**config.mk**
```make
export PLATFORM = asap7
export DESIGN_NAME = dmem_arbiter
export DESIGN_NICKNAME = d
export VERILOG_FILES = /design/src/rtl/dmem_arbiter.sv
export SDC_FILE = /design/constraint.sdc
export NUM_CORES = 1
export LEC_CHECK = 0
export ABC_AREA = 1
export BUFFER_PORTS_ARGS = -buffer_cell BUFx2_ASAP7_75t_R
export CAP_MARGIN = 20
export CORE_ASPECT_RATIO = 1.1
export CORE_UTILIZATION = 30
export CORNER = TC
export DETAILED_ROUTE_END_ITERATION = 10
export PLACE_DENSITY = 0.71
export SETUP_SLACK_MARGIN = 40.0
export SYNTH_ARGS = -nofsm -noshare
export SYNTH_HDL_FRONTEND = slang
export SYNTH_SLANG_ARGS = --single-unit
```
**constraint.sdc**
```tcl
# times in ps, capacitances in fF
create_clock -name clk -period 520 [get_ports clk]
set_input_delay 52 -clock clk [delete_from_list [all_inputs] [get_ports clk]]
set_output_delay 52 -clock clk [all_outputs]
set_load 1 [all_outputs]
```
**src/rtl/dmem_arbiter.sv**
```systemverilog
// dmem_arbiter: shares one single-port synchronous data memory between the
// CPU load/store path and the FFT memory engine. One access per cycle,
// round-robin between CPU beats and locked FFT bursts, 1-cycle read return
// routed to the owning requester, and a saturating CPU stall counter.
module dmem_arbiter #(
  parameter int ADDR_W    = 32,
  parameter int DATA_W    = 32,
  parameter int MAX_BURST = 16
) (
  input  logic              clk,
  input  logic              reset,
  input  logic              cpu_req,
  input  logic              cpu_we,
  input  logic [ADDR_W-1:0] cpu_addr,
  input  logic [DATA_W-1:0] cpu_wdata,
  output logic              cpu_ready,
  output logic              cpu_rvalid,
  output logic [DATA_W-1:0] cpu_rdata,
  input  logic              fft_req,
  input  logic              fft_we,
  input  logic [ADDR_W-1:0] fft_addr,
  input  logic [DATA_W-1:0] fft_wdata,
  input  logic              fft_last,
  output logic              fft_ready,
  output logic              fft_rvalid,
  output logic [DATA_W-1:0] fft_rdata,
  output logic              mem_en,
  output logic              mem_we,
  output logic [ADDR_W-1:0] mem_addr,
  output logic [DATA_W-1:0] mem_wdata,
  input  logic [DATA_W-1:0] mem_rdata,
  output logic [15:0]       cpu_stall_cnt
);

  localparam int BEAT_W = $clog2(MAX_BURST + 1);
  localparam logic [BEAT_W-1:0] BEAT_MAX = BEAT_W'(MAX_BURST);
  localparam logic [BEAT_W-1:0] BEAT_ONE = BEAT_W'(1);

  typedef enum logic [0:0] {
    ST_IDLE = 1'b0,
    ST_LOCK = 1'b1
  } state_t;

  state_t            state_r;
  state_t            state_next_s;
  logic              last_r;        // 0 = CPU won last, 1 = FFT won last
  logic              last_next_s;
  logic [BEAT_W-1:0] beat_r;
  logic [BEAT_W-1:0] beat_next_s;
  logic [BEAT_W-1:0] beat_inc_s;
  logic              burst_end_s;
  logic              cpu_grant_s;
  logic              fft_grant_s;
  logic              rtag_valid_r;
  logic              rtag_owner_r;  // 0 = CPU, 1 = FFT

  assign beat_inc_s  = beat_r + BEAT_ONE;
  assign burst_end_s = fft_last | (beat_inc_s == BEAT_MAX);

  // State register plus lock bookkeeping (winner history and beat count)
  always_ff @(posedge clk or posedge reset) begin
    if (reset) begin
      state_r <= ST_IDLE;
      last_r  <= 1'b1;
      beat_r  <= {BEAT_W{1'b0}};
    end else begin
      state_r <= state_next_s;
      last_r  <= last_next_s;
      beat_r  <= beat_next_s;
    end
  end

  // Next-state logic: enter lock on a multi-beat FFT grant, leave on last beat or MAX_BURST
  always_comb begin
    state_next_s = state_r;
    last_next_s  = last_r;
    beat_next_s  = beat_r;
    case (state_r)
      ST_IDLE: begin
        if (cpu_req && fft_req) begin
          last_next_s = fft_grant_s;
        end else begin
          last_next_s = last_r;
        end
        if (fft_grant_s && !fft_last) begin
          state_next_s = ST_LOCK;
          beat_next_s  = BEAT_ONE;
        end else begin
          state_next_s = ST_IDLE;
          beat_next_s  = {BEAT_W{1'b0}};
        end
      end
      ST_LOCK: begin
        if (fft_grant_s) begin
          if (burst_end_s) begin
            // Hand the next conflict to the CPU after every burst
            state_next_s = ST_IDLE;
            last_next_s  = 1'b1;
            beat_next_s  = {BEAT_W{1'b0}};
          end else begin
            beat_next_s  = beat_inc_s;
          end
        end else begin
          beat_next_s = beat_r;
        end
      end
      default: begin
        state_next_s = ST_IDLE;
        last_next_s  = 1'b1;
        beat_next_s  = {BEAT_W{1'b0}};
      end
    endcase
  end

  // Output logic: grant decision from state, requests and last winner
  always_comb begin
    cpu_grant_s = 1'b0;
    fft_grant_s = 1'b0;
    case (state_r)
      ST_IDLE: begin
        if (cpu_req && fft_req) begin
          cpu_grant_s = last_r;
          fft_grant_s = ~last_r;
        end else begin
          cpu_grant_s = cpu_req;
          fft_grant_s = fft_req;
        end
      end
      ST_LOCK: begin
        cpu_grant_s = 1'b0;
        fft_grant_s = fft_req;
      end
      default: begin
        cpu_grant_s = 1'b0;
        fft_grant_s = 1'b0;
      end
    endcase
  end

  assign cpu_ready = cpu_grant_s & ~reset;
  assign fft_ready = fft_grant_s & ~reset;

  // Memory port mux: granted requester drives the memory, all zero otherwise
  always_comb begin
    mem_en    = 1'b0;
    mem_we    = 1'b0;
    mem_addr  = {ADDR_W{1'b0}};
    mem_wdata = {DATA_W{1'b0}};
    if (cpu_ready) begin
      mem_en    = 1'b1;
      mem_we    = cpu_we;
      mem_addr  = cpu_addr;
      mem_wdata = cpu_wdata;
    end else if (fft_ready) begin
      mem_en    = 1'b1;
      mem_we    = fft_we;
      mem_addr  = fft_addr;
      mem_wdata = fft_wdata;
    end else begin
      mem_en    = 1'b0;
    end
  end

  // Read tag: remembers whether this cycle's access was a read and who owns it
  always_ff @(posedge clk or posedge reset) begin
    if (reset) begin
      rtag_valid_r <= 1'b0;
      rtag_owner_r <= 1'b0;
    end else begin
      rtag_valid_r <= (cpu_ready & ~cpu_we) | (fft_ready & ~fft_we);
      rtag_owner_r <= fft_ready;
    end
  end

  // Read return routing: only the owner of the pending read sees data
  always_comb begin
    cpu_rvalid = rtag_valid_r & ~rtag_owner_r;
    fft_rvalid = rtag_valid_r & rtag_owner_r;
    if (cpu_rvalid) begin
      cpu_rdata = mem_rdata;
    end else begin
      cpu_rdata = {DATA_W{1'b0}};
    end
    if (fft_rvalid) begin
      fft_rdata = mem_rdata;
    end else begin
      fft_rdata = {DATA_W{1'b0}};
    end
  end

  // Saturating count of cycles where the CPU waits for the memory
  always_ff @(posedge clk or posedge reset) begin
    if (reset) begin
      cpu_stall_cnt <= 16'd0;
    end else if (cpu_req && !cpu_ready && (cpu_stall_cnt != 16'hFFFF)) begin
      cpu_stall_cnt <= cpu_stall_cnt + 16'd1;
    end else begin
      cpu_stall_cnt <= cpu_stall_cnt;
    end
  end

endmodule

```
==> impl_metrics.csv, run 1 <==
group,metric,value,unit
sta,maxSlewViolCount,0,
worst_setup_path,r2r.worst_path.cells,7,
finish,synthToLayoutAreaGrowth,61.9,%
finish,seqCellArea,9.48,um^2
routing,maxUsedRoutingLayer,"M5",
clocking,clock_path_buffers,2,
worst_setup_path,crit_path_end_kind,"output pin",
synthesis,synth-seq-cells,25,
worst_setup_path,worst_r2r_endpoint,"cpu_stall_cnt[13]",
min_path,worstHoldStart,"fft_last",
routing,drtPass1Iterations,4,
synthesis,synth_comb_area_leader,"simple AND/OR/NAND/NOR gates",
routing,drt_drc_violations_left,0,
synthesis,synth-seq-area-share,0.232,
status,run_status,"complete, no violations",
worst_setup_path,reg2reg_setup_slack,196,ps
sta,min_period,448,ps
sta,fmax,2.23,GHz
sta,finalClockSkew,2.49,ps
routing,wire_length_on_m4,181,um
worst_setup_path,cp_data_arrival_time,396,ps
finish,multiInputGateArea,27.6,um^2
finish,final_area,66.2,um^2
pwr,overall_power_of_the_completed_layout,272,uW
routing,drt-total-wl,1.53,mm
finish,fillCellCount,691,
synthesis,synthesis.instances,331,
finish,postLayoutCoreUtil,0.492,
worst_setup_path,cp_max_fo,57,
synthesis,parity_gate_share_of_the_synthesized_area_counting_xor_and_xnor_cells,0.0318,
pwr,power_density_cells,4120,nW/um^2
min_path,min-delay-path-class,"in2reg",
clocking,htreeDepth,1,
synthesis,yosys.cell_types.count,30,
clocking,cts_buffers,3,
global_routing,pin_count_of_the_biggest_net_entering_global_routing,58,
floorplanning,rows,45,
routing,vias_per_cell,6.24,
place,port_buffers,316,
clocking,hold_fix_buffers_at_cts,0,
floorplanning,fp.dieW,13.1,um
pwr,ir_drop,1420,uV
clocking,post-cts-setup-buffers,0,
global_routing,vias_in_the_first_global_route,4358,
clocking,clockRootBuffer,"BUFx4_ASAP7_75t_R",
floorplanning,initial_core_util,0.304,
clocking,clk-insertion-delay-late,54,ps
finish,antenna-diode-count,0,
flow_run,max_cap_viol_count,0,
finish,nNetsFinal,822,
synthesis,post_synth_fa_ha_maj_area_fraction,0,
synthesis,synth.cell_area,40.9,um^2
synthesis,yosysTopAreaCellShare,0.232,
floorplanning,num_io_pins,317,
synthesis,synth_compound_gate_area_share,0.314,
synthesis,synth_top_cells_by_area,"DFFASRHQNx1_ASAP7_75t_R, AO22x1_ASAP7_75t_R, AO22x2_ASAP7_75t_R",
global_routing,grt_pass1_wl,2.28,mm
place,placed_wire_length_estimate,1.32,mm
synthesis,netlist.top_cell.by_area,"DFFASRHQNx1_ASAP7_75t_R",
floorplanning,floorplan.core_area,135,um^2
worst_setup_path,critical_path.reg2reg.startpoint,"cpu_stall_cnt[1]",
routing,antenna_violating_nets_left,0,
worst_setup_path,worstSetupPathType,"reg2out",
routing,vias,4642,
routing,detail_route.iter0.violations,75,
clocking,clock_slew_at_reported_path_ffs,25,ps
synthesis,yosysWarningCount,1,
worst_setup_path,cp-start-kind,"register",
clocking,cts-resized-gates,0,
sta,finalSetupViolations,0,
sta,setup_total_neg_slack,0,ps
clocking,cts.sinks,25,
synthesis,yosys.area_share.simple,0.328,
sta,finalCritPeriodShare,0.861,
sta,hold_violations,0,
global_routing,grtUsageTotal,0.0937,
worst_setup_path,cp.required,468,ps
finish,post_route_cells_drive_above_1_share,0.645,
pwr,p_leak,0.0592,uW
sta,max_slew_margin,0.298,
clocking,tritoncts,"built",
routing,m3_wirelength,668,um
routing,drt-m2-wl,526,um
place,post_dp_cell_area,65.8,um^2
sta,tightest_slew,225,ps
synthesis,synthesis.area_per_instance,0.123,um^2
min_path,hold-path-cell-count,3,
floorplanning,height_of_the_die,14.2,um
min_path,hold_path_end,"state_r",
sta,unrepaired_setup_endpoints_after_global_routing,"false",
floorplanning,die_area,187,um^2
global_routing,globalRouteOverflowTotal,0,
routing,routedWlPerCell,2.05,um
place,finalWeightedCongestion,0.564,
worst max-delay path by stage:
stage                          endpoint  slack (ps)    start
after floorplan             mem_addr[0]         208    reset
after global placement           mem_we         146  state_r
after detailed placement         mem_we         139  state_r
after CTS                        mem_we          76  state_r
after global routing             mem_we          56  state_r
final                     mem_wdata[14]          72  state_r
synth_stat cells, drive strengths merged:
| cell | instances |
|---|---|
| AO21 | 5 |
| BUF | 26 |
| AOI211 | 1 |
| AO22 | 64 |
| INV | 34 |
| XOR2 | 8 |
| TIEHI | 1 |
| DFFASRHQN | 25 |
| AOI22 | 2 |
| NOR3 | 2 |
| OAI21 | 15 |
| OR3 | 4 |
| OR2 | 1 |
| AND3 | 40 |
| AOI21 | 9 |
| OA21 | 3 |
| NAND3 | 2 |
| NAND2 | 19 |
| NOR2 | 31 |
| AND2 | 39 |
per-layer routing:
metal,up-vias,global-route usage
M7,-,0
M6,0,0
M5,0,0.0496
M4,158,0.0366
M3,417,0.178
M2,2303,0.195
M1,1764,-
power by group:
part           total, uW  internal, uW  switching, uW
combinational        166          85.2           80.4
sequential          77.1          60.0           17.1
clock               29.5          12.4           17.1
logic make-up after synthesis:
group,Yosys count
simple gates,138
compound gates,99
buf+inv,60
flops,25
xor+xnor,8
other cells,1
critical path, stage by stage, from the launching register on:
cell and delay, ps:
DFFASRHQNx1_ASAP7_75t_R 82, AND2x2_ASAP7_75t_R 33, AO21x1_ASAP7_75t_R 27, NOR2x1_ASAP7_75t_R 37, BUFx3_ASAP7_75t_R 62, AO22x1_ASAP7_75t_R 51
BUFx2_ASAP7_75t_R 22
per-stage QoR:
step	cells	worst slack, ps	hold WS, ps
2_1_floorplan	355	208	56.2
3_3_place_gp	739	146	58.4
3_5_place_dp	740	139	59.2
4_1_cts	744	76.1	26.0
5_1_grt	744	56.1	27.0
6_report	744	72.0	26.5
layout by cell type, fill, tap and decap left out, drive strengths merged:
cell type	instances
AO21	5
OR2	1
OR3	4
AOI22	2
INV	34
DFFASRHQN	25
AOI211	1
AND2	39
AND3	40
AO22	64
NOR3	2
NAND3	2
OA21	3
TIEHI	25
AOI21	9
XOR2	8
OAI21	15
NAND2	19
BUF	325
NOR2	31
state kept, by name (all words and copies together) (netlist names):
name	flops
cpu_stall_cnt	16
state_r	1
last_r	1
beat_r	5
rtag_valid_r	1
rtag_owner_r	1
area by class of cell:
| class | instances | area share |
|---|---|---|
| timing repair buffer | 321 | 0.356 |
| tap | 90 | 0.0397 |
| multi-input combinational | 245 | 0.416 |
| clock buffer | 4 | 0.00573 |
| tie | 25 | 0.0165 |
| inverter | 34 | 0.0227 |
| sequential | 25 | 0.143 |
Power figures use the tool's default switching activity.
==> inputs of run 2 (changes only) <==
--- a/constraint.sdc
+++ b/constraint.sdc
@@ -4,2 +4,2 @@
 set_output_delay 52 -clock clk [all_outputs]
-set_load 1 [all_outputs]
+set_load 0.5 [all_outputs]
==> impl_metrics.csv, run 2 (synthesized netlist as in run 1, its figures left out) <==
group,metric,value,unit
routing,vias_per_cell,6.26,
routing,routedWlPerCell,2.04,um
worst_setup_path,cp_data_arrival_time,400,ps
floorplanning,rows,45,
finish,layout_commonest_cell,"BUFx2_ASAP7_75t_R",
sta,hold_violations,0,
finish,final_cell_mix,"BUFx2_ASAP7_75t_R, AND3x1_ASAP7_75t_R, AND2x2_ASAP7_75t_R, AO22x1_ASAP7_75t_R, INVx1_ASAP7_75t_R",
clocking,cts.sinks,25,
pwr,internal_power,157,uW
floorplanning,num_io_pins,317,
sta,finalSetupViolations,0,
routing,drtPass1Iterations,4,
finish,post_route_cells_drive_above_1_share,0.645,
floorplanning,fp.dieW,13.1,um
finish,fillCellCount,695,
pwr,comb_power_share,0.601,
sta,unrepaired_setup_endpoints_after_global_routing,"false",
routing,antenna_violating_nets_left,0,
clocking,post-cts-setup-buffers,0,
sta,max_slew_margin,0.296,
clocking,cts_buffers,3,
place,port_buffers,316,
routing,drt-total-wl,1.52,mm
worst_setup_path,cp.required,468,ps
global_routing,pin_count_of_the_biggest_net_entering_global_routing,58,
worst_setup_path,crit_path_end_kind,"output pin",
worst_setup_path,cp-start-kind,"register",
worst_setup_path,critical-path-top-delay-family,"flip-flops",
sta,tightest_slew,225,ps
clocking,clockRootBuffer,"BUFx4_ASAP7_75t_R",
worst_setup_path,cp_max_fo,57,
pwr,power_density_cells,4010,nW/um^2
worst_setup_path,crit_path_cell_trace,"AND2x2, AO21x1, NOR2x1, BUFx3, AO22x1, BUFx2",
sta,min_period,452,ps
min_path,worstHoldStart,"fft_last",
finish,postLayoutCoreUtil,0.492,
routing,detail_route.iter0.violations,71,
global_routing,grtUsageTotal,0.0940,
pwr,pwr-share-seq,0.290,
pwr,part_of_the_power_in_the_clock_network,0.109,
worst_setup_path,r2r.worst_path.cells,7,
pwr,p_leak,0.0592,uW
floorplanning,die_area,187,um^2
sta,setup_total_neg_slack,0,ps
worst_setup_path,critical_path.reg2reg.startpoint,"cpu_stall_cnt[1]",
clocking,tritoncts,"built",
sta,maxSlewViolCount,0,
min_path,hold_path_end,"state_r",
clocking,clock_slew_at_reported_path_ffs,25,ps
global_routing,grt-busiest-layer,"M2",
min_path,min-delay-path-class,"in2reg",
floorplanning,initial_core_util,0.304,
global_routing,grt_m3_usage,0.171,
global_routing,globalRouteOverflowTotal,0,
worst_setup_path,reg2reg_setup_slack,197,ps
sta,finalClockSkew,3.03,ps
worst_setup_path,timing.critical_path.buf_inv,2,
routing,vias,4656,
status,run_status,"complete, no violations",
worst_setup_path,worst_r2r_endpoint,"cpu_stall_cnt[13]",
routing,drt_drc_violations_left,0,
sta,finalCritPeriodShare,0.869,
place,placed_wire_length_estimate,1.32,mm
global_routing,vias_in_the_first_global_route,4381,
finish,largest_registers,"cpu_stall_cnt: 16 flops, beat_r: 5 flops",
finish,largest_register_ffs,16,
worst_setup_path,timing.critical_path.depth,6,
finish,antenna-diode-count,0,
finish,nNetsFinal,822,
flow_run,max_cap_viol_count,0,
global_routing,grt_pass1_wl,2.29,mm
min_path,hold-path-cell-count,3,
clocking,hold_fix_buffers_at_cts,0,
clocking,htreeDepth,1,
global_routing,use_m4,0.0420,
pwr,switchingPower,108,uW
clocking,clk-insertion-delay-late,54,ps
pwr,switching_share,0.406,
pwr,ir_drop,1130,uV
finish,largest-register,"cpu_stall_cnt",
sta,fmax,2.21,GHz
finish,synthToLayoutAreaGrowth,61.9,%
worst_setup_path,critical_path.max_stage_delay,83,ps
place,finalWeightedCongestion,0.563,
floorplanning,floorplan.core_area,135,um^2
clocking,cts-resized-gates,0,
worst_setup_path,critPathSlowestCell,"DFFASRHQNx1_ASAP7_75t_R",
floorplanning,height_of_the_die,14.2,um
worst_setup_path,worstSetupPathType,"reg2out",
clocking,clock_path_buffers,2,
global_routing,grt_util_m2,0.201,
-- run 2: cell counts in the layout (fill, tap and decap cells not counted) --
No cell type changed its count.
-- run 2: worst register-to-register path: cells and delay by family (launching register included) --
kind            cells  stage delay (ps)
compound gates      1               75
simple gates        6              148
flops               1               84
-- run 2: metal layers --
layer,wire (um),vias up
M1,-,1764
M2,521,2310
M3,647,421
M4,198,159
M5,148,2
M6,0,0
M7,0,-
-- run 2: final cells by class --
| cell class | instances | area, um^2 | area share |
|---|---|---|---|
| Clock buffer | 4 | 0.379 | 0.00573 |
| Inverter | 34 | 1.50 | 0.0227 |
| Multi-Input combinational cell | 245 | 27.6 | 0.416 |
| Sequential cell | 25 | 9.48 | 0.143 |
| Tap cell | 90 | 2.62 | 0.0397 |
| Tie cell | 25 | 1.09 | 0.0165 |
| Timing Repair Buffer | 321 | 23.5 | 0.356 |
-- run 2: power by group through the flow --
| stage | combinational, uW | sequential, uW | clock, uW |
|---|---|---|---|
| 2_1_floorplan | 101 | 77.1 | 0 |
| 3_5_place_dp | 160 | 78.6 | 0 |
| 6_report | 159 | 77.0 | 28.8 |
| 4_1_cts | 161 | 77.2 | 29.6 |
| 5_1_grt | 168 | 78.1 | 31.6 |
| 3_3_place_gp | 158 | 78.2 | 0 |
-- run 2: how the worst max path moves through the flow --
| stage | from | to |
|---|---|---|
| final | state_r | mem_wdata[14] |
| after global routing | state_r | mem_we |
| after CTS | state_r | mem_we |
| after detailed placement | state_r | mem_we |
| after global placement | state_r | mem_we |
| after floorplan | reset | mem_addr[0] |
-- run 2: metrics by stage --
stage / hold WS, ps / worst slack [ps] / power [uW] / cell area [um^2] / cells
after floorplan: 56.2 / 210 / 178 / 41.9 / 355
after global placement: 58.4 / 147 / 236 / 65.6 / 739
after detailed placement: 59.2 / 138 / 239 / 65.8 / 740
after CTS: 25.8 / 74.3 / 267 / 66.2 / 744
after global routing: 24.7 / 59.7 / 278 / 66.2 / 744
final: 26.7 / 68.1 / 265 / 66.2 / 744
